This design was run with modified .lib files in place of the original ASAP7 PDK's. Gate delays, capacitances and power were changed (see the excerpt below), so these are not the results of the original ASAP7. The PDK's .lef, .gds and wire RC files are unchanged.

--- config.mk ---
export PLATFORM = asap7
export DESIGN_NAME = manchester_chip_rx
export DESIGN_NICKNAME = d
export VERILOG_FILES = /design/src/rtl/apollo_rx_pkg.sv /design/src/rtl/rx_edge_sync.sv /design/src/rtl/manchester_chip_rx.sv
export SDC_FILE = /design/constraint.sdc
export NUM_CORES = 1
export LEC_CHECK = 0
export ABC_CLOCK_PERIOD_IN_PS = 230
export BC_NLDM_LIB_FILES = /design/modified/asap7sc7p5t_AO_RVT_FF_nldm_211120.lib /design/modified/asap7sc7p5t_INVBUF_RVT_FF_nldm_220122.lib /design/modified/asap7sc7p5t_OA_RVT_FF_nldm_211120.lib /design/modified/asap7sc7p5t_SIMPLE_RVT_FF_nldm_211120.lib /design/modified/asap7sc7p5t_SEQ_RVT_FF_nldm_220123.lib
export BUFFER_PORTS_ARGS = -buffer_cell BUFx4_ASAP7_75t_R
export CAP_MARGIN = 10
export CORE_ASPECT_RATIO = 1.5
export CORE_MARGIN = 1
export CORE_UTILIZATION = 60
export CORNER = BC
export CTS_CLUSTER_DIAMETER = 20
export DETAILED_ROUTE_END_ITERATION = 12
export PLACE_DENSITY = 0.82
export SYNTH_ARGS = -nofsm -noshare
export SYNTH_HDL_FRONTEND = slang
export SYNTH_HIERARCHICAL = 1
export SYNTH_MINIMUM_KEEP_SIZE = 0
export SYNTH_SLANG_ARGS = --single-unit
--- constraint.sdc ---
# times in ps, capacitances in fF
create_clock -name clk -period 230 [get_ports clk]
set_input_delay 0 -clock clk [delete_from_list [all_inputs] [get_ports clk]]
set_output_delay 0 -clock clk [all_outputs]
set_load 1 [all_outputs]
--- src/rtl/apollo_rx_pkg.sv ---
// Shared types and constants for the optical RX chip front end.
package apollo_rx_pkg;

  localparam int unsigned CHIP_W = 16;
  localparam logic [CHIP_W-1:0] SYNC_WORD_DEFAULT = 16'hE1D2;

  typedef enum logic [1:0] {
    IDLE = 2'd0,
    HUNT = 2'd1,
    RECV = 2'd2
  } rx_state_e;

  // A Manchester pair is legal only when its two chips differ.
  function automatic logic has_code_err(input logic [CHIP_W-1:0] word);
    logic err;
    err = 1'b0;
    for (int i = 0; i < CHIP_W / 2; i++) begin
      err = err | ~(word[2*i+1] ^ word[2*i]);
    end
    return err;
  endfunction

endpackage

--- src/rtl/rx_edge_sync.sv ---
// Two-flop synchronizer for the raw comparator line plus a one-flop edge detector.
module rx_edge_sync (
  input  logic clk,
  input  logic rst_n,
  input  logic rx_i,
  output logic rx_s_o,
  output logic edge_o
);

  logic sync1_q;
  logic sync2_q;
  logic prev_q;

  // NOTE: sequential state uses non-blocking assignments so every flop samples
  // the pre-edge value of its source; blocking here would collapse the chain.
  always_ff @(posedge clk or negedge rst_n) begin
    if (!rst_n) begin
      sync1_q <= 1'b0;
      sync2_q <= 1'b0;
      prev_q  <= 1'b0;
    end else begin
      sync1_q <= rx_i;
      sync2_q <= sync1_q;
      prev_q  <= sync2_q;
    end
  end

  assign rx_s_o = sync2_q;
  assign edge_o = sync2_q ^ prev_q;

endmodule

--- src/rtl/manchester_chip_rx.sv ---
// Chip-phase recovery, sync hunt and word-aligned 16-chip delivery for the Manchester decoder.
module manchester_chip_rx
  import apollo_rx_pkg::*;
#(
  parameter int unsigned       OVERSAMPLE  = 8,
  parameter logic [CHIP_W-1:0] SYNC_WORD   = SYNC_WORD_DEFAULT,
  parameter int unsigned       FRAME_WORDS = 16,
  parameter int unsigned       LOSS_CHIPS  = 4
) (
  input  logic              clk,
  input  logic              rst_n,
  input  logic              enable,
  input  logic              rx_in,
  output logic [CHIP_W-1:0] chip_word,
  output logic              word_valid,
  output logic              code_err,
  output logic              frame_start,
  output logic              frame_end,
  output logic              frame_abort,
  output logic              busy
);

  localparam int unsigned PH_W       = $clog2(OVERSAMPLE);
  localparam int unsigned CC_W       = $clog2(CHIP_W);
  localparam int unsigned WC_W       = $clog2(FRAME_WORDS + 1);
  localparam int unsigned LOSS_LIMIT = LOSS_CHIPS * OVERSAMPLE;
  localparam int unsigned LOSS_W     = $clog2(LOSS_LIMIT + 1);

  logic rx_s;
  logic rx_edge;

  rx_edge_sync u_edge_sync (
    .clk    (clk),
    .rst_n  (rst_n),
    .rx_i   (rx_in),
    .rx_s_o (rx_s),
    .edge_o (rx_edge)
  );

  rx_state_e         state_q, state_d;
  logic [PH_W-1:0]   phase_q, phase_d;
  logic [CHIP_W-1:0] sr_q, sr_d, sr_next;
  logic [CC_W-1:0]   chip_cnt_q, chip_cnt_d;
  logic [WC_W-1:0]   word_cnt_q, word_cnt_d;
  logic [LOSS_W-1:0] loss_q, loss_d;
  logic [CHIP_W-1:0] chip_word_q, chip_word_d;
  logic              word_valid_q, word_valid_d;
  logic              code_err_q, code_err_d;
  logic              frame_start_q, frame_start_d;
  logic              frame_end_q, frame_end_d;
  logic              frame_abort_q, frame_abort_d;
  logic              sample;

  // NOTE: every variable driven here gets a default first, so no path can
  // leave one unassigned and infer a latch.
  always_comb begin
    state_d       = state_q;
    phase_d       = phase_q;
    sr_d          = sr_q;
    chip_cnt_d    = chip_cnt_q;
    word_cnt_d    = word_cnt_q;
    loss_d        = '0;
    chip_word_d   = chip_word_q;
    word_valid_d  = 1'b0;
    code_err_d    = 1'b0;
    frame_start_d = 1'b0;
    frame_end_d   = 1'b0;
    frame_abort_d = 1'b0;
    sample        = 1'b0;
    sr_next       = {sr_q[CHIP_W-2:0], rx_s};

    if (!enable) begin
      state_d       = IDLE;
      phase_d       = '0;
      sr_d          = '0;
      chip_cnt_d    = '0;
      word_cnt_d    = '0;
      frame_abort_d = (state_q == RECV);
    end else begin
      // An edge re-centres the phase and suppresses a coincident sample.
      if (rx_edge) begin
        phase_d = '0;
      end else begin
        phase_d = (phase_q == PH_W'(OVERSAMPLE - 1)) ? '0 : phase_q + 1'b1;
        sample  = (phase_q == PH_W'(OVERSAMPLE / 2));
      end
      if (sample) sr_d = sr_next;

      unique case (state_q)
        IDLE: state_d = HUNT;
        HUNT: begin
          if (sample && sr_next == SYNC_WORD) begin
            frame_start_d = 1'b1;
            chip_cnt_d    = '0;
            word_cnt_d    = '0;
            state_d       = RECV;
          end
        end
        RECV: begin
          if (!rx_edge) loss_d = loss_q + 1'b1;
          if (sample) begin
            if (chip_cnt_q == CC_W'(CHIP_W - 1)) begin
              chip_cnt_d   = '0;
              chip_word_d  = sr_next;
              word_valid_d = 1'b1;
              code_err_d   = has_code_err(sr_next);
              word_cnt_d   = word_cnt_q + 1'b1;
              if (word_cnt_q == WC_W'(FRAME_WORDS - 1)) begin
                frame_end_d = 1'b1;
                state_d     = HUNT;
              end
            end else begin
              chip_cnt_d = chip_cnt_q + 1'b1;
            end
          end
          // Loss wins the state but a word completing this cycle still goes out.
          if (!rx_edge && loss_q == LOSS_W'(LOSS_LIMIT - 1)) begin
            frame_abort_d = 1'b1;
            loss_d        = '0;
            state_d       = HUNT;
          end
        end
        default: state_d = IDLE;
      endcase
    end
  end

  always_ff @(posedge clk or negedge rst_n) begin
    if (!rst_n) begin
      state_q       <= IDLE;
      phase_q       <= '0;
      sr_q          <= '0;
      chip_cnt_q    <= '0;
      word_cnt_q    <= '0;
      loss_q        <= '0;
      chip_word_q   <= '0;
      word_valid_q  <= 1'b0;
      code_err_q    <= 1'b0;
      frame_start_q <= 1'b0;
      frame_end_q   <= 1'b0;
      frame_abort_q <= 1'b0;
    end else begin
      state_q       <= state_d;
      phase_q       <= phase_d;
      sr_q          <= sr_d;
      chip_cnt_q    <= chip_cnt_d;
      word_cnt_q    <= word_cnt_d;
      loss_q        <= loss_d;
      chip_word_q   <= chip_word_d;
      word_valid_q  <= word_valid_d;
      code_err_q    <= code_err_d;
      frame_start_q <= frame_start_d;
      frame_end_q   <= frame_end_d;
      frame_abort_q <= frame_abort_d;
    end
  end

  assign chip_word   = chip_word_q;
  assign word_valid  = word_valid_q;
  assign code_err    = code_err_q;
  assign frame_start = frame_start_q;
  assign frame_end   = frame_end_q;
  assign frame_abort = frame_abort_q;
  assign busy        = (state_q == RECV);

endmodule
--- asap7_excerpts/config.mk ---
# Some lines of asap7/config.mk
# A value set with ?= is a default, which the design's own settings replace.
export DONT_USE_CELLS          = *x1p*_ASAP7* *xp*_ASAP7*
export DONT_USE_CELLS          += SDF* ICG*
export IO_PLACER_H             ?= M4
export IO_PLACER_V             ?= M5
export MIN_ROUTING_LAYER       ?= M2
export MIN_CLK_ROUTING_LAYER   ?= M4
export MAX_ROUTING_LAYER       ?= M7
--- asap7_excerpts/tech.lef ---
# Some lines of asap7/lef/asap7_tech_1x_201209.lef
LAYER M2
  TYPE ROUTING ;
  DIRECTION HORIZONTAL ;
  WIDTH 0.018 ;
  PITCH 0.045 0.036 ;
END M2
LAYER M3
  TYPE ROUTING ;
  DIRECTION VERTICAL ;
  PITCH 0.036 ;
  WIDTH 0.018 ;
END M3
LAYER M4
  TYPE ROUTING ;
  DIRECTION HORIZONTAL ;
  PITCH 0.048 ;
  WIDTH 0.024 ;
END M4
LAYER M5
  TYPE ROUTING ;
  DIRECTION VERTICAL ;
  PITCH 0.048 ;
  WIDTH 0.024 ;
END M5
LAYER M6
  TYPE ROUTING ;
  DIRECTION HORIZONTAL ;
  PITCH 0.064 ;
  WIDTH 0.032 ;
END M6
LAYER M7
  TYPE ROUTING ;
  DIRECTION VERTICAL ;
  PITCH 0.064 ;
  WIDTH 0.032 ;
  TYPE ROUTING ;
  DIRECTION VERTICAL ;
END M7
# Some lines of asap7/lef/asap7sc7p5t_28_R_1x_220121a.lef
SITE asap7sc7p5t
  CLASS CORE ;
  SIZE 0.054 BY 0.270 ;
END asap7sc7p5t
--- asap7_excerpts/setRC.tcl ---
# Some lines of asap7/setRC.tcl
# Resistance in kohm and capacitance in fF, per um of wire. Final timing uses extracted values instead.
set_layer_rc -layer M2 -resistance 4.62311E-02 -capacitance 1.84542E-01
set_layer_rc -layer M3 -resistance 3.63251E-02 -capacitance 1.53955E-01
set_layer_rc -layer M4 -resistance 2.03083E-02 -capacitance 1.89434E-01
set_layer_rc -layer M5 -resistance 1.93005E-02 -capacitance 1.71593E-01
set_layer_rc -layer M6 -resistance 1.18619E-02 -capacitance 1.76146E-01
set_layer_rc -layer M7 -resistance 1.25311E-02 -capacitance 1.47030E-01
set_wire_rc -signal -resistance 3.23151E-02 -capacitance 1.73323E-01
set_wire_rc -clock -resistance 5.13971E-02 -capacitance 1.44549E-01
--- asap7_excerpts/modified/cells.lib ---
/* modified .lib (not the original values) */
/* An excerpt, not the whole library; the values are the modified ones that the flow read. Cells:
   for some kinds of gate, the type with the most total area after synthesis of run 1. It also
   covers part of the worst setup path after layout of run 1. Some of that path's arcs have their
   delay table, with only the index points near the path's slews and loads. The other tables are
   samples, cut to their first index points. Units and nominal conditions, the same in each file,
   are given once. Everything else is left out. */
/* /design/modified/asap7sc7p5t_AO_RVT_FF_nldm_211120.lib (modified) */
library (asap7sc7p5t_AO_RVT_FF_nldm_211120) {
  delay_model : table_lookup;
  capacitive_load_unit (1,ff);
  leakage_power_unit : "1pW";
  time_unit : "1ps";
  voltage_unit : "1V";
  nom_voltage : 0.77;
  lu_table_template (delay_template_7x7_x1) {
    variable_1 : input_net_transition;
    variable_2 : total_output_net_capacitance;
  }
  cell (AO221x2_ASAP7_75t_R) {
    area : 0.16038;
    leakage_power () {
      value : 83.5294;
    }
    pin (Y) {
      direction : output;
      function : "(A1 * A2) + (B1 * B2) + (C)";
      max_capacitance : 92.16;
      timing () {
        related_pin : "A1";
        timing_sense : positive_unate;
        timing_type : combinational;
        cell_rise (delay_template_7x7_x1) {
          index_1 ("5, 10");
          index_2 ("1.44, 2.88");
          values ( \
            "14.0732, 15.7866", \
            "14.8745, 16.5871" \
          );
        }
      }
    }
    pin (A1) {
      direction : input;
      capacitance : 0.550141;
      rise_capacitance : 0.54253;
      fall_capacitance : 0.550141;
    }
    pin (A2) {
      direction : input;
      capacitance : 0.5139;
      rise_capacitance : 0.5117;
      fall_capacitance : 0.5139;
    }
    pin (B1) {
      direction : input;
      capacitance : 0.59916;
      rise_capacitance : 0.599068;
      fall_capacitance : 0.59916;
    }
    pin (B2) {
      direction : input;
      capacitance : 0.563988;
      rise_capacitance : 0.563988;
      fall_capacitance : 0.559063;
    }
    pin (C) {
      direction : input;
      capacitance : 0.560698;
      rise_capacitance : 0.553037;
      fall_capacitance : 0.560698;
    }
  }
}
/* /design/modified/asap7sc7p5t_INVBUF_RVT_FF_nldm_220122.lib (modified) */
library (asap7sc7p5t_INVBUF_RVT_FF_nldm_211120) {
  lu_table_template (delay_template_7x7_x1) {
    variable_1 : input_net_transition;
    variable_2 : total_output_net_capacitance;
  }
  power_lut_template (power_template_7x7_x1) {
    variable_1 : input_transition_time;
    variable_2 : total_output_net_capacitance;
  }
  cell (BUFx2_ASAP7_75t_R) {
    area : 0.0729;
    leakage_power () {
      value : 74.8016;
    }
    pin (Y) {
      direction : output;
      function : "A";
      max_capacitance : 92.16;
    }
    pin (A) {
      direction : input;
      capacitance : 0.8194;
      rise_capacitance : 0.8194;
      fall_capacitance : 0.818923;
    }
  }
  cell (BUFx3_ASAP7_75t_R) {
    area : 0.08748;
    pin (Y) {
      direction : output;
      function : "A";
      max_capacitance : 92.16;
      timing () {
        related_pin : "A";
        timing_sense : positive_unate;
        timing_type : combinational;
        cell_rise (delay_template_7x7_x1) {
          index_1 ("40, 80");
          index_2 ("2.88, 5.76, 11.52");
          values ( \
            "16.9028, 19.2484, 23.5335", \
            "20.6863, 23.0951, 27.3966" \
          );
        }
      }
    }
    pin (A) {
      direction : input;
      capacitance : 0.984788;
      rise_capacitance : 0.98458;
      fall_capacitance : 0.984788;
    }
  }
  cell (INVx1_ASAP7_75t_R) {
    area : 0.04374;
    leakage_power () {
      value : 27.7238;
    }
    pin (Y) {
      direction : output;
      function : "!A";
      max_capacitance : 46.08;
      internal_power () {
        related_pin : "A";
        rise_power (power_template_7x7_x1) {
          index_1 ("5, 10, 20");
          index_2 ("0.72, 1.44, 2.88");
          values ( \
            "0.138941, 0.143097, 0.146506", \
            "0.133777, 0.136278, 0.138809", \
            "0.135581, 0.136558, 0.137373" \
          );
        }
      }
    }
    pin (A) {
      direction : input;
      capacitance : 0.868319;
      rise_capacitance : 0.868271;
      fall_capacitance : 0.868319;
    }
  }
  cell (INVx3_ASAP7_75t_R) {
    area : 0.0729;
    pin (Y) {
      direction : output;
      function : "!A";
      max_capacitance : 92.16;
      timing () {
        related_pin : "A";
        timing_sense : negative_unate;
        timing_type : combinational;
        cell_rise (delay_template_7x7_x1) {
          index_1 ("10, 20");
          index_2 ("11.52, 23.04");
          values ( \
            "12.1224, 20.1278", \
            "14.8304, 23.0014" \
          );
        }
      }
    }
    pin (A) {
      direction : input;
      capacitance : 2.4885;
      rise_capacitance : 2.48751;
      fall_capacitance : 2.4885;
    }
  }
}
/* /design/modified/asap7sc7p5t_OA_RVT_FF_nldm_211120.lib (modified) */
library (asap7sc7p5t_OA_RVT_FF_nldm_211120) {
  lu_table_template (delay_template_7x7_x1) {
    variable_1 : input_net_transition;
    variable_2 : total_output_net_capacitance;
  }
  power_lut_template (power_template_7x7_x1) {
    variable_1 : input_transition_time;
    variable_2 : total_output_net_capacitance;
  }
  cell (OA21x2_ASAP7_75t_R) {
    area : 0.10206;
    leakage_power () {
      value : 98.2662;
    }
    pin (Y) {
      direction : output;
      function : "(A1 * B) + (A2 * B)";
      max_capacitance : 92.16;
      timing () {
        related_pin : "A2";
        timing_sense : positive_unate;
        timing_type : combinational;
        cell_rise (delay_template_7x7_x1) {
          index_1 ("5, 10, 20, 40");
          index_2 ("1.44, 2.88");
          values ( \
            "8.36787, 9.76454", \
            "9.12593, 10.5224", \
            "10.6253, 12.0182", \
            "12.6767, 14.1059" \
          );
        }
      }
      internal_power () {
        related_pin : "B";
        when : "(!A1 * A2)";
        rise_power (power_template_7x7_x1) {
          index_1 ("5, 10");
          index_2 ("1.44, 2.88, 5.76");
          values ( \
            "0.291852, 0.305358, 0.320409", \
            "0.283921, 0.296531, 0.312382" \
          );
        }
      }
    }
    pin (A1) {
      direction : input;
      capacitance : 0.772946;
      rise_capacitance : 0.76265;
      fall_capacitance : 0.772946;
    }
    pin (A2) {
      direction : input;
      capacitance : 0.810612;
      rise_capacitance : 0.810612;
      fall_capacitance : 0.810526;
    }
    pin (B) {
      direction : input;
      capacitance : 0.795401;
      rise_capacitance : 0.795401;
      fall_capacitance : 0.786565;
    }
  }
}
/* /design/modified/asap7sc7p5t_SIMPLE_RVT_FF_nldm_211120.lib (modified) */
library (asap7sc7p5t_SIMPLE_RVT_FF_nldm_250407) {
  lu_table_template (delay_template_7x7) {
    variable_1 : input_net_transition;
    variable_2 : total_output_net_capacitance;
  }
  cell (AND3x1_ASAP7_75t_R) {
    area : 0.08748;
    cell_leakage_power : 43.848;
    leakage_power () {
      value : 43.848;
    }
    pin (Y) {
      direction : output;
      function : "(A * B * C)";
      max_capacitance : 46.08;
      timing () {
        related_pin : "A";
        timing_sense : positive_unate;
        timing_type : combinational;
        cell_rise (delay_template_7x7) {
          index_1 ("5, 10");
          index_2 ("0.72, 1.44");
          values ( \
            "13.6292, 15.8443", \
            "14.7158, 16.9186" \
          );
        }
      }
    }
    pin (A) {
      direction : input;
      capacitance : 0.966917;
      rise_capacitance : 0.965585;
      fall_capacitance : 0.966917;
    }
    pin (B) {
      direction : input;
      capacitance : 0.906422;
      rise_capacitance : 0.906422;
      fall_capacitance : 0.889888;
    }
    pin (C) {
      direction : input;
      capacitance : 0.955217;
      rise_capacitance : 0.955217;
      fall_capacitance : 0.937547;
    }
  }
  cell (NAND2x1_ASAP7_75t_R) {
    area : 0.08748;
    cell_leakage_power : 70.8321;
    leakage_power () {
      value : 70.8321;
    }
    pin (Y) {
      direction : output;
      function : "(!A) + (!B)";
      max_capacitance : 46.08;
      timing () {
        related_pin : "A";
        timing_sense : negative_unate;
        timing_type : combinational;
        cell_rise (delay_template_7x7) {
          index_1 ("5, 10");
          index_2 ("0.72, 1.44, 2.88");
          values ( \
            "6.35905, 8.0009, 11.1924", \
            "7.70306, 9.35472, 12.568" \
          );
        }
      }
    }
    pin (A) {
      direction : input;
      capacitance : 1.57531;
      rise_capacitance : 1.57531;
      fall_capacitance : 1.52615;
    }
    pin (B) {
      direction : input;
      capacitance : 1.5776;
      rise_capacitance : 1.57525;
      fall_capacitance : 1.5776;
    }
  }
  cell (NOR2x1_ASAP7_75t_R) {
    area : 0.08748;
    cell_leakage_power : 29.8174;
    leakage_power () {
      value : 29.8174;
    }
    pin (Y) {
      direction : output;
      function : "(!A * !B)";
      max_capacitance : 46.08;
      timing () {
        related_pin : "A";
        timing_sense : negative_unate;
        timing_type : combinational;
        cell_rise (delay_template_7x7) {
          index_1 ("5, 10, 20");
          index_2 ("0.72, 1.44, 2.88");
          values ( \
            "4.25595, 5.44087, 7.75843", \
            "5.02041, 6.24315, 8.57231", \
            "6.00528, 7.46313, 10.0512" \
          );
        }
      }
    }
    pin (A) {
      direction : input;
      capacitance : 1.61237;
      rise_capacitance : 1.55807;
      fall_capacitance : 1.61237;
    }
    pin (B) {
      direction : input;
      capacitance : 1.6342;
      rise_capacitance : 1.6342;
      fall_capacitance : 1.6313;
    }
  }
  cell (OR2x6_ASAP7_75t_R) {
    area : 0.17496;
    pin (Y) {
      direction : output;
      function : "(A) + (B)";
      max_capacitance : 184.32;
      timing () {
        related_pin : "B";
        timing_sense : positive_unate;
        timing_type : combinational;
        cell_fall (delay_template_7x7) {
          index_1 ("20, 40");
          index_2 ("2.88, 5.76");
          values ( \
            "22.1279, 24.1616", \
            "25.9975, 28.0897" \
          );
        }
      }
    }
    pin (A) {
      direction : input;
      capacitance : 1.5025;
      rise_capacitance : 1.5025;
      fall_capacitance : 1.50127;
    }
    pin (B) {
      direction : input;
      capacitance : 1.49608;
      rise_capacitance : 1.46255;
      fall_capacitance : 1.49608;
    }
  }
  cell (OR3x1_ASAP7_75t_R) {
    area : 0.08748;
    cell_leakage_power : 85.1838;
    leakage_power () {
      value : 85.1838;
    }
    pin (Y) {
      direction : output;
      function : "(A) + (B) + (C)";
      max_capacitance : 46.08;
    }
    pin (A) {
      direction : input;
      capacitance : 0.882488;
      rise_capacitance : 0.882488;
      fall_capacitance : 0.88083;
    }
    pin (B) {
      direction : input;
      capacitance : 0.827802;
      rise_capacitance : 0.811971;
      fall_capacitance : 0.827802;
    }
    pin (C) {
      direction : input;
      capacitance : 0.872462;
      rise_capacitance : 0.85477;
      fall_capacitance : 0.872462;
    }
  }
  cell (OR4x1_ASAP7_75t_R) {
    area : 0.10206;
    pin (Y) {
      direction : output;
      function : "(A) + (B) + (C) + (D)";
      max_capacitance : 46.08;
      timing () {
        related_pin : "A";
        timing_sense : positive_unate;
        timing_type : combinational;
        cell_fall (delay_template_7x7) {
          index_1 ("20, 40");
          index_2 ("0.72, 1.44");
          values ( \
            "25.7083, 28.6018", \
            "30.6345, 33.63" \
          );
        }
      }
    }
    pin (A) {
      direction : input;
      capacitance : 0.886856;
      rise_capacitance : 0.886856;
      fall_capacitance : 0.884763;
    }
    pin (B) {
      direction : input;
      capacitance : 0.828421;
      rise_capacitance : 0.812894;
      fall_capacitance : 0.828421;
    }
    pin (C) {
      direction : input;
      capacitance : 0.826651;
      rise_capacitance : 0.809549;
      fall_capacitance : 0.826651;
    }
    pin (D) {
      direction : input;
      capacitance : 0.851098;
      rise_capacitance : 0.832505;
      fall_capacitance : 0.851098;
    }
  }
  cell (OR5x1_ASAP7_75t_R) {
    area : 0.11664;
    pin (Y) {
      direction : output;
      function : "(A) + (B) + (C) + (D) + (E)";
      max_capacitance : 46.08;
      timing () {
        related_pin : "E";
        timing_sense : positive_unate;
        timing_type : combinational;
        cell_fall (delay_template_7x7) {
          index_1 ("10, 20");
          index_2 ("2.88, 5.76");
          values ( \
            "41.0803, 49.6598", \
            "42.5445, 51.1112" \
          );
        }
      }
    }
    pin (A) {
      direction : input;
      capacitance : 0.765909;
      rise_capacitance : 0.765909;
      fall_capacitance : 0.763339;
    }
    pin (B) {
      direction : input;
      capacitance : 0.705345;
      rise_capacitance : 0.689963;
      fall_capacitance : 0.705345;
    }
    pin (C) {
      direction : input;
      capacitance : 0.70264;
      rise_capacitance : 0.686511;
      fall_capacitance : 0.70264;
    }
    pin (D) {
      direction : input;
      capacitance : 0.703188;
      rise_capacitance : 0.685807;
      fall_capacitance : 0.703188;
    }
    pin (E) {
      direction : input;
      capacitance : 0.758226;
      rise_capacitance : 0.739738;
      fall_capacitance : 0.758226;
    }
  }
  cell (TIEHIx1_ASAP7_75t_R) {
    area : 0.04374;
    cell_leakage_power : 1.00322;
    leakage_power () {
      value : 1.00322;
    }
    pin (H) {
      direction : output;
      function : "1";
    }
  }
  cell (XNOR2x2_ASAP7_75t_R) {
    area : 0.16038;
    cell_leakage_power : 185.238;
    leakage_power () {
      value : 185.238;
    }
    pin (Y) {
      direction : output;
      function : "(A * B) + (!A * !B)";
      max_capacitance : 92.16;
      timing () {
        related_pin : "A";
        timing_sense : non_unate;
        timing_type : combinational;
        cell_rise (delay_template_7x7) {
          index_1 ("5, 10");
          index_2 ("1.44, 2.88");
          values ( \
            "13.8927, 15.4118", \
            "14.6668, 16.1895" \
          );
        }
      }
    }
    pin (A) {
      direction : input;
      capacitance : 1.158;
      rise_capacitance : 1.15114;
      fall_capacitance : 1.158;
    }
    pin (B) {
      direction : input;
      capacitance : 1.08534;
      rise_capacitance : 1.08534;
      fall_capacitance : 0.982492;
    }
  }
}
/* /design/modified/asap7sc7p5t_SEQ_RVT_FF_nldm_220123.lib (modified) */
library (asap7sc7p5t_SEQ_RVT_FF_nldm_220123) {
  lu_table_template (delay_template_7x7) {
    variable_1 : input_net_transition;
    variable_2 : total_output_net_capacitance;
  }
  power_lut_template (passive_power_template_7x1) {
    variable_1 : input_transition_time;
  }
  cell (DFFASRHQNx1_ASAP7_75t_R) {
    area : 0.37908;
    leakage_power () {
      value : 162.07;
    }
    pin (QN) {
      direction : output;
      function : "IQN";
      max_capacitance : 46.08;
      timing () {
        related_pin : "CLK";
        timing_sense : non_unate;
        timing_type : rising_edge;
        cell_fall (delay_template_7x7) {
          index_1 ("10, 20, 40");
          index_2 ("1.44, 2.88, 5.76");
          values ( \
            "37.7801, 43.465, 52.1324", \
            "40.2965, 45.9892, 54.657", \
            "44.0286, 49.713, 58.3879" \
          );
        }
      }
    }
    pin (CLK) {
      direction : input;
      capacitance : 0.56353;
      rise_capacitance : 0.56353;
      fall_capacitance : 0.563313;
      internal_power () {
        when : "(!D * !RESETN * !SETN * !QN)";
        rise_power (passive_power_template_7x1) {
          index_1 ("5, 10, 20");
          values ( \
            "0.35457, 0.34944, 0.34447" \
          );
        }
      }
    }
    pin (D) {
      direction : input;
      capacitance : 0.69824;
      rise_capacitance : 0.69824;
      fall_capacitance : 0.694972;
    }
    pin (RESETN) {
      direction : input;
      capacitance : 0.899258;
      rise_capacitance : 0.899258;
      fall_capacitance : 0.896339;
    }
    pin (SETN) {
      direction : input;
      capacitance : 1.3042;
      rise_capacitance : 1.30156;
      fall_capacitance : 1.3042;
    }
    ff (IQN,IQNN) {
      clear : "!SETN";
      clocked_on : "CLK";
      next_state : "!D";
      preset : "!RESETN";
    }
  }
}
# results with the modified .lib
Yosys cells after proc, flatten, opt, wreduce, memory -nomap -nowiden. Index checks and enable logic that the tools add are counted.

Bitwise logic cells: 24. Reduce and logical (&&, ||, !) cells: 8. Add/subtract/negate cells: 4. Equality and inequality tests: 16. Shifts and indexed selects: 0. Magnitude comparators: 0. Muxes and demuxes: 47. Div/mod/pow operators: 0. Multiply operators: 0.

Operator list (number): 15-bit 2-to-1 mux (2); 6-bit 2-to-1 mux (4); 1-bit 2-to-1 mux (21); 5-bit 2-to-1 mux (4); 16-bit == test, second input constant (1); 4-bit 2-to-1 mux (4); 2-bit 2-to-1 mux (6); 4-bit by 2-bit inequality test with 1-bit output, second input constant (3); 4-bit AND reduction (3); 5-bit case mux with 2 select lines (1); 3-bit 2-to-1 mux (3); 1-bit bitwise XOR (9); 1-bit inverter (8); 4-bit case mux with 2 select lines (1); 1-bit bitwise OR (7); 6-bit by 1-bit adder with 6-bit output, second input constant (1); 3-bit == test, second input constant (2); 6-bit by 5-bit == test with 1-bit output, second input constant (1); 3-bit by 2-bit inequality test with 1-bit output, second input constant (2); 2-bit case mux with 3 select lines (1); 5-bit by 1-bit adder with 5-bit output, second input constant (1); 5-bit by 4-bit == test with 1-bit output, second input constant (1); 4-bit by 1-bit adder with 4-bit output, second input constant (1); 4-bit == test, second input constant (1); other kinds (10) (11).

Output and inout bits: 22. Memories: 0. Bits in writable memories: 0. Bits in latches: 0. Word-level logic and storage cells: 114. Register bits after elaboration: 59. Bits in read-only memories: 0. Input port bits: 4.

Longest topological paths before layout. Gate-level depths: netlist of run 1.

Word-level depth: 13. Depth in mapped cells: 7. Mapped depth without buffers: 6.

Hierarchy. The synthesis of run 1 kept the hierarchy.

Modules (own cells, without submodules): manchester_chip_rx (cells each 281, times used 1, seq. area each 21.228 µm², area an instance 41.028 µm²); rx_edge_sync (cells each 7, times used 1, seq. area each 1.137 µm², area an instance 1.443 µm²).

Worst setup path before layout of run 1. No wires, ideal clock.

Path kind: flip-flop to flip-flop. Start point: reg chip_cnt_q[0]. End point: reg code_err_q, in the netlist code_err. Cell stages (with the launch flop): 8. Arrival time: 189.5 ps. Setup time: 13.1 ps. Data required time: 216.9 ps. Period minus slack after synthesis: 202.6 ps. Path slack: 27.4 ps. Path buffers: 2. Cell sequence: DFFASRHQNx1 OR4x1 OR5x1 BUFx3 OR2x6 INVx3 BUFx3 AND2x2.

Longest elaborated chain between the ends: 5.

RTL lines: start, declared (line manchester_chip_rx.sv:43) `logic [CC_W-1:0] chip_cnt_q, chip_cnt_d;`; start signal, assigned (line manchester_chip_rx.sv:146) `chip_cnt_q <= chip_cnt_d;`; 4-bit == test (line manchester_chip_rx.sv:102) `if (chip_cnt_q == CC_W'(CHIP_W - 1)) begin`; 1-bit 2-to-1 mux (line manchester_chip_rx.sv:102); 1-bit 2-to-1 mux (line manchester_chip_rx.sv:101) `if (sample) begin`; 1-bit 2-to-1 mux (line manchester_chip_rx.sv:89) `unique case (state_q)`; 1-bit 2-to-1 mux (line manchester_chip_rx.sv:72) `if (!enable) begin`; via code_err_d (line manchester_chip_rx.sv:48) `logic code_err_q, code_err_d;`; end signal, assigned (line manchester_chip_rx.sv:151) `code_err_q <= code_err_d;`; end, declared (line manchester_chip_rx.sv:48).

The timed path passes the listed nets, and every way through them passes these cells. A chain may end at the register's enable or synchronous reset.

Final worst setup path of run 1.
Start point: reg chip_cnt_q[3]. End point: reg chip_word_q[9], in the netlist chip_word[9].

Longest elaborated chain between the ends: 2.

RTL lines: 4-bit == test (line manchester_chip_rx.sv:102); 4-bit AND reduction (no source line); end signal, assigned (line manchester_chip_rx.sv:149) `chip_word_q <= chip_word_d;`; end, declared (line manchester_chip_rx.sv:46) `logic [CHIP_W-1:0] chip_word_q, chip_word_d;`.

No other way between the ends.

Cells and area after synthesis of run 1, for the excerpt's cell types.
Cells by type: DFFASRHQNx1 (number 59, total area 22.366 µm²); INVx1 (number 55, total area 2.406 µm²); OA21x2 (number 19, total area 1.939 µm²); AND3x1 (number 21, total area 1.837 µm²); NAND2x1 (number 19, total area 1.662 µm²); OR3x1 (number 19, total area 1.662 µm²); OR4x1 (number 11, total area 1.123 µm²); BUFx2 (number 8, total area 0.583 µm²); NOR2x1 (number 6, total area 0.525 µm²); AO221x2 (number 3, total area 0.481 µm²); XNOR2x2 (number 3, total area 0.481 µm²); BUFx3 (number 4, total area 0.350 µm²); OR5x1 (number 3, total area 0.350 µm²); OR2x6 (number 1, total area 0.175 µm²); TIEHIx1 (number 2, total area 0.087 µm²); INVx3 (number 1, total area 0.073 µm²); other types (18) (number 54, total area 6.371 µm²); all cells (number 288, total area 42.472 µm²).

Worst setup path after layout of run 1, arc by arc. With extracted wires. A load is pins plus wire; the timer also models wire resistance, so a delay can differ from the table's value at that load.

Path kind: flip-flop to flip-flop. Launch clock arrival: 39.5 ps.

Arcs: DFFASRHQNx1 (timing arc CLK->QN, transitions rise->fall, input wire delay 0.0 ps, input transition 18.1 ps, fanout 4, load 4.25 fF, cell delay 49.5 ps); OR4x1 (timing arc A->Y, transitions fall->fall, input wire delay 0.3 ps, input transition 31.6 ps, fanout 1, load 1.06 fF, cell delay 29.9 ps); OR5x1 (timing arc E->Y, transitions fall->fall, input wire delay 0.1 ps, input transition 12.1 ps, fanout 4, load 5.20 fF, cell delay 47.8 ps); OR2x6 (timing arc B->Y, transitions fall->fall, input wire delay 0.9 ps, input transition 36.5 ps, fanout 3, load 4.86 fF, cell delay 26.6 ps); INVx3 (timing arc A->Y, transitions fall->rise, input wire delay 0.3 ps, input transition 10.7 ps, fanout 21, load 20.42 fF, cell delay 16.2 ps); BUFx3 (timing arc A->Y, transitions rise->rise, input wire delay 6.0 ps, input transition 40.9 ps, fanout 5, load 4.53 fF, cell delay 18.2 ps); OA21x2 (timing arc A2->Y, transitions rise->rise, input wire delay 0.5 ps, input transition 10.9 ps, fanout 1, load 0.82 fF, cell delay 8.7 ps).

Arrival time: 244.4 ps. Data required time: 257.1 ps. Path slack: 12.7 ps.

# results with the modified .lib
==> results.json, run 1 <==
{
  "finalClockSkew_ps": 3.261,
  "critPathKind": "reg -> reg",
  "dp_slack_ps": 20.57,
  "viasPerCell": 6.338,
  "synth_comb_area_leader": "simple AND/OR/NAND/NOR gates",
  "synthSimpleGateAreaFrac_pct": 21.73,
  "diodes": 0,
  "combPwrFrac_pct": 11.4,
  "dpl_cell_area_sq_um": 49.79,
  "clockBufferDepth": 2,
  "vias": 2979,
  "holdCritPathClass": "in -> reg",
  "postCtsSetupBuffers": 0,
  "rsz0062_at_grt": "false",
  "worst_slack_ps": 12.73,
  "crit_chain": "OR4x1 > OR5x1 > OR2x6 > INVx3 > BUFx3 > OA21x2",
  "fin_tns_setup_ps": 0,
  "clkPwrFrac_pct": 48.0,
  "synth_area_leaders": "DFFASRHQNx1, INVx1, OA21x2",
  "coreArea_sq_um": 67.97,
  "drive_above_1_share_pct": 30.81,
  "grt_max_degree": 60,
  "slowest_stage": "DFFASRHQNx1",
  "post_cts_resized": 0,
  "overflow": 0,
  "fmax_ghz": 4.603,
  "r2r_setup_slack_ps": 13,
  "switchingPower_uw": 198.9,
  "insertion_delay_ps": 40,
  "hold_viol_final": 0,
  "worstMarginPinSlew_ps": 177.4,
  "finalWeightedCongestion": 0.5238,
  "synth_fa_ha_area_share_pct": 0,
  "cts_sinks": 59,
  "ant_nets": 0,
  "syn_area_per_cell_sq_um": 0.1475,
  "synth_area_sq_um": 42.47,
  "min_period_ps": 217.3,
  "pwr-share-seq_pct": 40.6,
  "yosysWarnings": 33,
  "total_power_uw": 644.0,
  "cp_data_arrival_time_ps": 244,
  "period_share_pct": 94.46,
  "drt_iter0_markers": 86,
  "die_h_um": 12.30,
  "syn_inst": 288,
  "synth_top_area_share_pct": 52.66,
  "first_global_vias": 2845,
  "ys_types": 34,
  "area_growth_syn_to_layout_pct": 22.07,
  "maxCapViolations": 0,
  "cellLeakagePower_uw": 0.02164,
  "nets": 395,
  "finish.utilization_pct": 76.28,
  "synth-compound-area-share_pct": 14.69,
  "critPathMaxFanout": 21,
  "power_density_nw_per_um2": 12420,
  "num_rows": 37,
  "die_area_sq_um": 109.1,
  "yosysTopAreaCell": "DFFASRHQNx1",
  "grt_pass1_wl_um": 1260,
  "drc_errors": 0,
  "synth_seq_cells": 59,
  "die_width_um": 8.869,
  "clk_pin_slew_ps": 18,
  "start_util_pct": 62.48,
  "cpPeakStageDelay_ps": 50,
  "swShare_pct": 30.89,
  "io_pins": 26,
  "seq_area_frac_synth_pct": 52.66,
  "crit_required_ps": 257,
  "slew_viol_final": 0,
  "final_area_sq_um": 51.85,
  "max_slew_margin_pct": 44.58,
  "setup_viol": 0,
  "worstSetupEndpointType": "flop",
  "place.detailed.hpwl_um": 537.7,
  "intPower_uw": 445.1,
  "synth_xor_area_share_pct": 2.678,
  "wl_per_cell_um": 1.653,
  "wirelength_um": 777,
  "cts-buffers-inserted": 9,
  "mostFrequentLayoutCells": "DFFASRHQNx1, TIEHIx1, INVx1",
  "irDropWorstVdd_mv": 3.284,
  "htreeDepth": 3,
  "clock_tree.root_cell": "BUFx2",
  "drt_pass1_iterations": 4,
  "io_buffers": 25,
  "cts_tree": "done",
  "cp-start-kind": "flop",
  "grtUsageTotal_pct": 9.279,
  "status": "complete, no violations"
}
timing repair:
| item | 4_1_cts | 5_1_grt |
|---|---|---|
| endpoints found under the setup margin | 0 | 0 |
| endpoints found under the hold margin | 84 | 0 |
| hold buffers | 10 | 0 |
final cells by class:
| class | instances | area (sq um) |
|---|---|---|
| Sequential cell | 59 | 22.37 |
| Multi-Input combinational cell | 159 | 16.61 |
| Fill cell | 362 | 16.13 |
| Timing Repair Buffer | 47 | 4.330 |
| Tie cell | 59 | 2.581 |
| Inverter | 56 | 2.479 |
| Tap cell | 74 | 2.158 |
| Clock buffer | 15 | 1.268 |
| Clock inverter | 1 | 0.05832 |
power groups by stage:
stage	logic, uW	registers [uW]	clock network, uW
2_1_floorplan	41.6	268	0
3_3_place_gp	67.2	269	0
3_5_place_dp	67.6	269	0
4_1_cts	72.9	262	309
5_1_grt	76.7	262	322
6_report	73.4	262	309
layer usage:
metal	GRT usage, %	wire length, um	vias to the layer above
M1	-	-	1111
M4	3.174	69	31
M7	0	0	-
M2	17.44	242	1635
M5	3.879	32	0
M6	0	0	0
M3	20.75	433	202
path summary, 6_finish.rpt:
kind | start | endpoint | cells past startpoint
setup / recovery | chip_cnt_q[3]$_DFFE_PN0P_ | chip_word[9]$_DFFE_PN0P_ | 6
max in group asynchronous | rst_n | word_cnt_q[0]$_DFFE_PN0P_ | 3
setup reg to reg | chip_cnt_q[3]$_DFFE_PN0P_ | chip_word[9]$_DFFE_PN0P_ | 6
min in group asynchronous | rst_n | chip_word[12]$_DFFE_PN0P_ | 3
hold reg to reg | u_edge_sync/sync1_q$_DFF_PN0_ | u_edge_sync/rx_s_o$_DFF_PN0_ | 1
hold / removal | enable | state_q[0]$_DFFE_PN0P_ | 5
flip-flops by register name (all words and copies together) (netlist names):
signal / cells
chip_word: 16
frame_start: 1
sr_q: 15
state_q: 2
frame_end: 1
word_valid: 1
u_edge_sync/sync1_q: 1
word_cnt_q: 5
loss_q: 6
u_edge_sync/prev_q: 1
code_err: 1
frame_abort: 1
u_edge_sync/rx_s_o: 1
phase_q: 3
chip_cnt_q: 4
cells in the mapped netlist (all sizes together):
| master | instances |
|---|---|
| AO22 | 2 |
| TIEHI | 2 |
| AO221 | 6 |
| NOR2 | 6 |
| NOR3 | 1 |
| XNOR2 | 3 |
| AOI211 | 1 |
| AND3 | 21 |
| OAI21 | 3 |
| AND4 | 2 |
| OR5 | 3 |
| OR3 | 19 |
| DFFASRHQN | 59 |
| AOI21 | 2 |
| OR2 | 5 |
| AO21 | 4 |
| BUF | 12 |
| OR4 | 13 |
| AND2 | 7 |
| INV | 56 |
| AO32 | 1 |
| OA21 | 19 |
| XOR2 | 4 |
| OA211 | 15 |
| OAI22 | 1 |
| NAND2 | 19 |
| NAND3 | 2 |
worst max-delay path, delay by kind of cell (launching register included):
kind	cells	cell delay, ps
compound gates	1	9
simple gates	3	104
flops	1	50
buf+inv	2	34
logic make-up after synthesis:
| kind of cell | count (synthesis) |
|---|---|
| compound gates | 54 |
| xor+xnor | 7 |
| buf+inv | 68 |
| flops | 59 |
| other cells | 2 |
| simple gates | 98 |
stage by stage:
step / instances / hold slack, ps
floorplan: 345 / -15.21
global placement: 444 / 4.040
detailed placement: 444 / 4.049
CTS: 470 / 5.983
global route: 470 / 6.225
finish: 470 / 6.816
(Power assumes the default switching activity.)
==> run 2: changes to the inputs <==
CORE_MARGIN = 0.75   (was 1)
CORE_UTILIZATION = 35   (was 60)
PLACE_DENSITY = default   (was 0.82)
REMOVE_ABC_BUFFERS = 1   (was default)
# results with the modified .lib
==> results.json, run 2 (synthesis results as in run 1) <==
{
  "status": "complete, no violations",
  "mostFrequentLayoutCells": "DFFASRHQNx1, TIEHIx1, INVx1",
  "cellLeakagePower_uw": 0.02188,
  "crit_path_start": "chip_cnt_q[3]$_DFFE_PN0P_",
  "cts-buffers-inserted": 9,
  "grt_pass1_wl_um": 1338,
  "area_growth_syn_to_layout_pct": 24.10,
  "coreArea_sq_um": 118.6,
  "setup_viol": 0,
  "cp-start-kind": "flop",
  "slowest_stage": "DFFASRHQNx1",
  "worstSetupEndpointType": "flop",
  "gr-max-usage-layer": "M3",
  "rsz0062_at_grt": "false",
  "wl_per_cell_um": 1.611,
  "fmax_ghz": 4.653,
  "drt_pass1_iterations": 2,
  "finish.utilization_pct": 44.44,
  "rr_worst_depth": 6,
  "nFillCells": 607,
  "finalNonFillerCells": 494,
  "place_inst": 469,
  "overflow": 0,
  "place.detailed.hpwl_um": 560.8,
  "gr-usage-m3_pct": 14.70,
  "power_density_nw_per_um2": 12760,
  "clock_tree.root_cell": "BUFx4",
  "drt_iter0_markers": 91,
  "io_buffers": 25,
  "vias": 2926,
  "num_rows": 49,
  "first_global_vias": 2895,
  "start_util_pct": 35.81,
  "slew_viol_final": 0,
  "drive_above_1_share_pct": 30.81,
  "insertion_delay_ps": 39,
  "path_buf_inv": 2,
  "clockBufferDepth": 2,
  "cp_data_arrival_time_ps": 241,
  "period_share_pct": 93.45,
  "io_pins": 26,
  "htreeDepth": 3,
  "r2r_setup_slack_ps": 15,
  "holdPathEnd": "u_edge_sync/sync1_q$_DFF_PN0_",
  "worst_slack_ps": 15.07,
  "irDropWorstVdd_mv": 3.326,
  "finalClockSkew_ps": 2.709,
  "min_from": "rx_in",
  "largest_reg_flops": 16,
  "min_period_ps": 214.9,
  "crit_required_ps": 256,
  "worstHoldPathCells": 5,
  "diodes": 0,
  "final_area_sq_um": 52.71,
  "grt_use_m4_pct": 1.596,
  "cts_sinks": 59,
  "die_width_um": 10.49,
  "rr_endpoint": "chip_word[9]$_DFFE_PN0P_",
  "maxCapViolations": 0,
  "drc_errors": 0,
  "total_power_uw": 672.5,
  "crit_chain": "OR4x1 > OR5x1 > OR2x6 > INVx3 > BUFx3 > OA21x2",
  "cts_tree": "done",
  "grt_max_degree": 60,
  "die_area_sq_um": 157.3,
  "hold_viol_final": 0,
  "finalWeightedCongestion": 0.5409,
  "die_h_um": 14.99,
  "clk_pin_slew_ps": 13,
  "post_cts_resized": 0,
  "use_m2_pct": 13.80,
  "critPathTopFamily": "simple AND/OR/NAND/NOR gates",
  "viasPerCell": 5.923,
  "worstMarginPinSlew_ps": 175.4,
  "ant_nets": 0,
  "cpPeakStageDelay_ps": 48,
  "holdCritPathClass": "in -> reg",
  "dp_slack_ps": 20.71,
  "max_slew_margin_pct": 45.20,
  "grtUsageTotal_pct": 6.754,
  "wirelength_um": 796,
  "dpl_cell_area_sq_um": 50.58,
  "critPathKind": "reg -> reg",
  "r2r_start": "chip_cnt_q[3]$_DFFE_PN0P_",
  "nets": 395,
  "critPathMaxFanout": 19
}
run 2: worst max-delay path by stage:
stage / endpoint / slack, ps / cells after the start
after detailed placement: chip_word[13]$_DFFE_PN0P_ / 21 / 6
after CTS: chip_word[13]$_DFFE_PN0P_ / 17 / 6
after global placement: chip_word[9]$_DFFE_PN0P_ / 22 / 6
after global routing: chip_word[13]$_DFFE_PN0P_ / 9 / 6
final: chip_word[9]$_DFFE_PN0P_ / 15 / 6
after floorplan: word_cnt_q[2]$_DFFE_PN0P_ / -16 / 6
run 2: what timing repair did:
item                      CTS  global route
hold buffers                9             0
hold endpoints to repair   82             0
setup buffers               0             0
run 2: area by class of cell:
class                      count  area, sq um  share of cell area (%)
clock buffer                  11        1.152                   2.185
clock inverter                 5       0.3208                  0.6086
inverter                      56        2.479                   4.703
multi-input combinational    159        16.61                   31.51
sequential                    59        22.37                   42.43
tap                           98        2.858                   5.422
tie                           59        2.581                   4.896
timing repair buffer          47        4.345                   8.243
run 2: power by group:
| part | internal [uW] | switching, uW |
|---|---|---|
| combinational | 31.8 | 40.8 |
| clock | 172 | 165 |
| sequential | 256 | 6.66 |
run 2: worst register-to-register path, stage by stage (launching register included):
cell and delay (ps):
DFFASRHQNx1 48, OR4x1 30, OR5x1 48, OR2x6 28
INVx3 16, BUFx3 24, OA21x2 9
run 2: through the flow:
| stage | TNS (ps) | hold slack, ps |
|---|---|---|
| floorplan | -63.51 | -15.21 |
| global placement | 0 | 4.104 |
| detailed placement | 0 | 4.173 |
| CTS | 0 | 0.6071 |
| global route | 0 | 0.3945 |
| finish | 0 | 0.9577 |
run 2: layer usage:
layer	vias to the layer above	share of wire, %	wire length (um)
M1	1112	-	-
M6	0	0	0
M2	1664	36	286
M5	0	2.8	22
M3	123	56	445
M4	27	5.3	42
M7	-	0	0
==> run 3: changes to the inputs <==
ABC_CLOCK_PERIOD_IN_PS = default   (was 230)
CTS_BUF_LIST = BUFx8_ASAP7_75t_R   (was default)
# results with the modified .lib
==> results.json, run 3 (synthesis results as in run 1) <==
{
  "status": "complete, no violations",
  "drt_iter0_markers": 105,
  "setup_viol": 0,
  "cp_data_arrival_time_ps": 234,
  "place.detailed.hpwl_um": 560.8,
  "drt_pass1_iterations": 2,
  "io_pins": 26,
  "wl_per_cell_um": 1.615,
  "viasPerCell": 5.957,
  "grt_max_degree": 60,
  "slowest_stage": "OR5x1",
  "worstHoldPathCells": 3,
  "clkPwrFrac_pct": 58.9,
  "max_slew_margin_pct": 46.48,
  "die_h_um": 14.99,
  "htreeDepth": 3,
  "start_util_pct": 35.81,
  "period_share_pct": 92.78,
  "total_power_uw": 818.6,
  "cts_tree": "done",
  "min_from": "enable",
  "wirelength_um": 796,
  "die_width_um": 10.49,
  "drc_errors": 0,
  "cts_sinks": 59,
  "place_inst": 469,
  "clock_tree.root_cell": "BUFx8",
  "ant_nets": 0,
  "worstSetupEndpointType": "flop",
  "finalWeightedCongestion": 0.5409,
  "fmax_ghz": 4.686,
  "irDropWorstVdd_mv": 4.025,
  "r2r_start": "chip_cnt_q[3]$_DFFE_PN0P_",
  "pwr-share-seq_pct": 32.3,
  "rr_worst_depth": 6,
  "cts-buffers-inserted": 9,
  "slew_viol_final": 0,
  "cp-start-kind": "flop",
  "post_cts_resized": 0,
  "hold_viol_final": 0,
  "largest_reg_flops": 16,
  "critPathKind": "reg -> reg",
  "diodes": 0,
  "clk_pin_slew_ps": 10,
  "drive_above_1_share_pct": 30.63,
  "combPwrFrac_pct": 8.8,
  "holdPathEnd": "phase_q[0]$_DFF_PN0_",
  "mostFrequentLayoutCells": "DFFASRHQNx1, TIEHIx1, INVx1",
  "hold_ws_ps": 1.068,
  "finalClockSkew_ps": 2.222,
  "maxCapViolations": 0,
  "critPathMaxFanout": 19,
  "finalNonFillerCells": 493,
  "nets": 394,
  "vias": 2937,
  "rr_endpoint": "chip_word[9]$_DFFE_PN0P_",
  "rsz0062_at_grt": "false",
  "num_rows": 49,
  "area_growth_syn_to_layout_pct": 25.75,
  "holdCritPathClass": "in -> reg",
  "cpPeakStageDelay_ps": 48,
  "io_buffers": 25,
  "finish.utilization_pct": 45.03,
  "grtUsageTotal_pct": 6.673,
  "intPower_uw": 593.9,
  "r2r_setup_slack_ps": 17,
  "grt_pass1_wl_um": 1338,
  "switchingPower_uw": 224.7,
  "swShare_pct": 27.44,
  "overflow": 0,
  "die_area_sq_um": 157.3,
  "power_density_nw_per_um2": 15330,
  "insertion_delay_ps": 34,
  "coreArea_sq_um": 118.6,
  "worstMarginPinSlew_ps": 171.3,
  "min_period_ps": 213.4,
  "cellLeakagePower_uw": 0.02253,
  "crit_required_ps": 251,
  "crit_chain": "OR4x1 > OR5x1 > OR2x6 > INVx3 > BUFx3 > OA21x2",
  "clockBufferDepth": 2,
  "first_global_vias": 2898,
  "nFillCells": 617
}
==> run 3: timing repair <==
action                                 in CTS  in global routing
setup buffers                               0                  0
endpoints found under the hold margin      81                  0
hold buffers                                8                  0
==> run 3: worst max-delay path, delay by kind of cell, from the launching register on <==
| family | cells | cell delay [ps] |
|---|---|---|
| AO/OA/AOI/OAI | 1 | 9 |
| flip-flops | 1 | 47 |
| AND/OR/NAND/NOR | 3 | 104 |
| buffers and inverters | 2 | 35 |
==> run 3: how the worst max path moves through the flow <==
stage / end / from / cells after the start / slack, ps
finish: chip_word[9]$_DFFE_PN0P_ / chip_cnt_q[3]$_DFFE_PN0P_ / 6 / 17
floorplan: word_cnt_q[2]$_DFFE_PN0P_ / chip_cnt_q[0]$_DFFE_PN0P_ / 6 / -16
CTS: chip_word[9]$_DFFE_PN0P_ / chip_cnt_q[3]$_DFFE_PN0P_ / 6 / 18
global route: chip_word[9]$_DFFE_PN0P_ / chip_cnt_q[3]$_DFFE_PN0P_ / 6 / 11
global placement: chip_word[9]$_DFFE_PN0P_ / chip_cnt_q[3]$_DFFE_PN0P_ / 6 / 22
detailed placement: chip_word[13]$_DFFE_PN0P_ / chip_cnt_q[3]$_DFFE_PN0P_ / 6 / 21
==> run 3: cell type report <==
class | count | area [sq um] | share of cell area [%]
Multi-Input combinational cell | 159 | 16.61 | 31.09
Tie cell | 59 | 2.581 | 4.832
Timing Repair Buffer | 46 | 4.272 | 7.999
Tap cell | 98 | 2.858 | 5.351
Sequential cell | 59 | 22.37 | 41.88
Clock buffer | 11 | 1.925 | 3.604
Clock inverter | 5 | 0.3208 | 0.6006
Inverter | 56 | 2.479 | 4.641
==> run 3: per-stage QoR <==
step	setup WS (ps)	area, sq um	setup TNS [ps]
floorplan	-15.50	44.03	-63.51
global placement	22.38	50.58	0
detailed placement	20.71	50.58	0
CTS	18.50	53.41	0
global route	11.04	53.41	0
finish	16.61	53.41	0
==> run 3: power by group through the flow <==
stage / combinational, uW / sequential (uW) / clock (uW)
4_1_cts: 72.4 / 264 / 486
3_5_place_dp: 68.0 / 269 / 0
2_1_floorplan: 39.0 / 268 / 0
3_3_place_gp: 67.7 / 269 / 0
6_report: 72.1 / 264 / 482
5_1_grt: 76.4 / 264 / 498
==> run 3: routing by layer <==
layer  track usage, %  wire length [um]  up-vias
M7                  0                 0        -
M5              1.904                17        0
M2              13.60               287     1695
M4              1.982                41       27
M6                  0                 0        0
M1                  -                 -     1110
M3              14.76               450      105
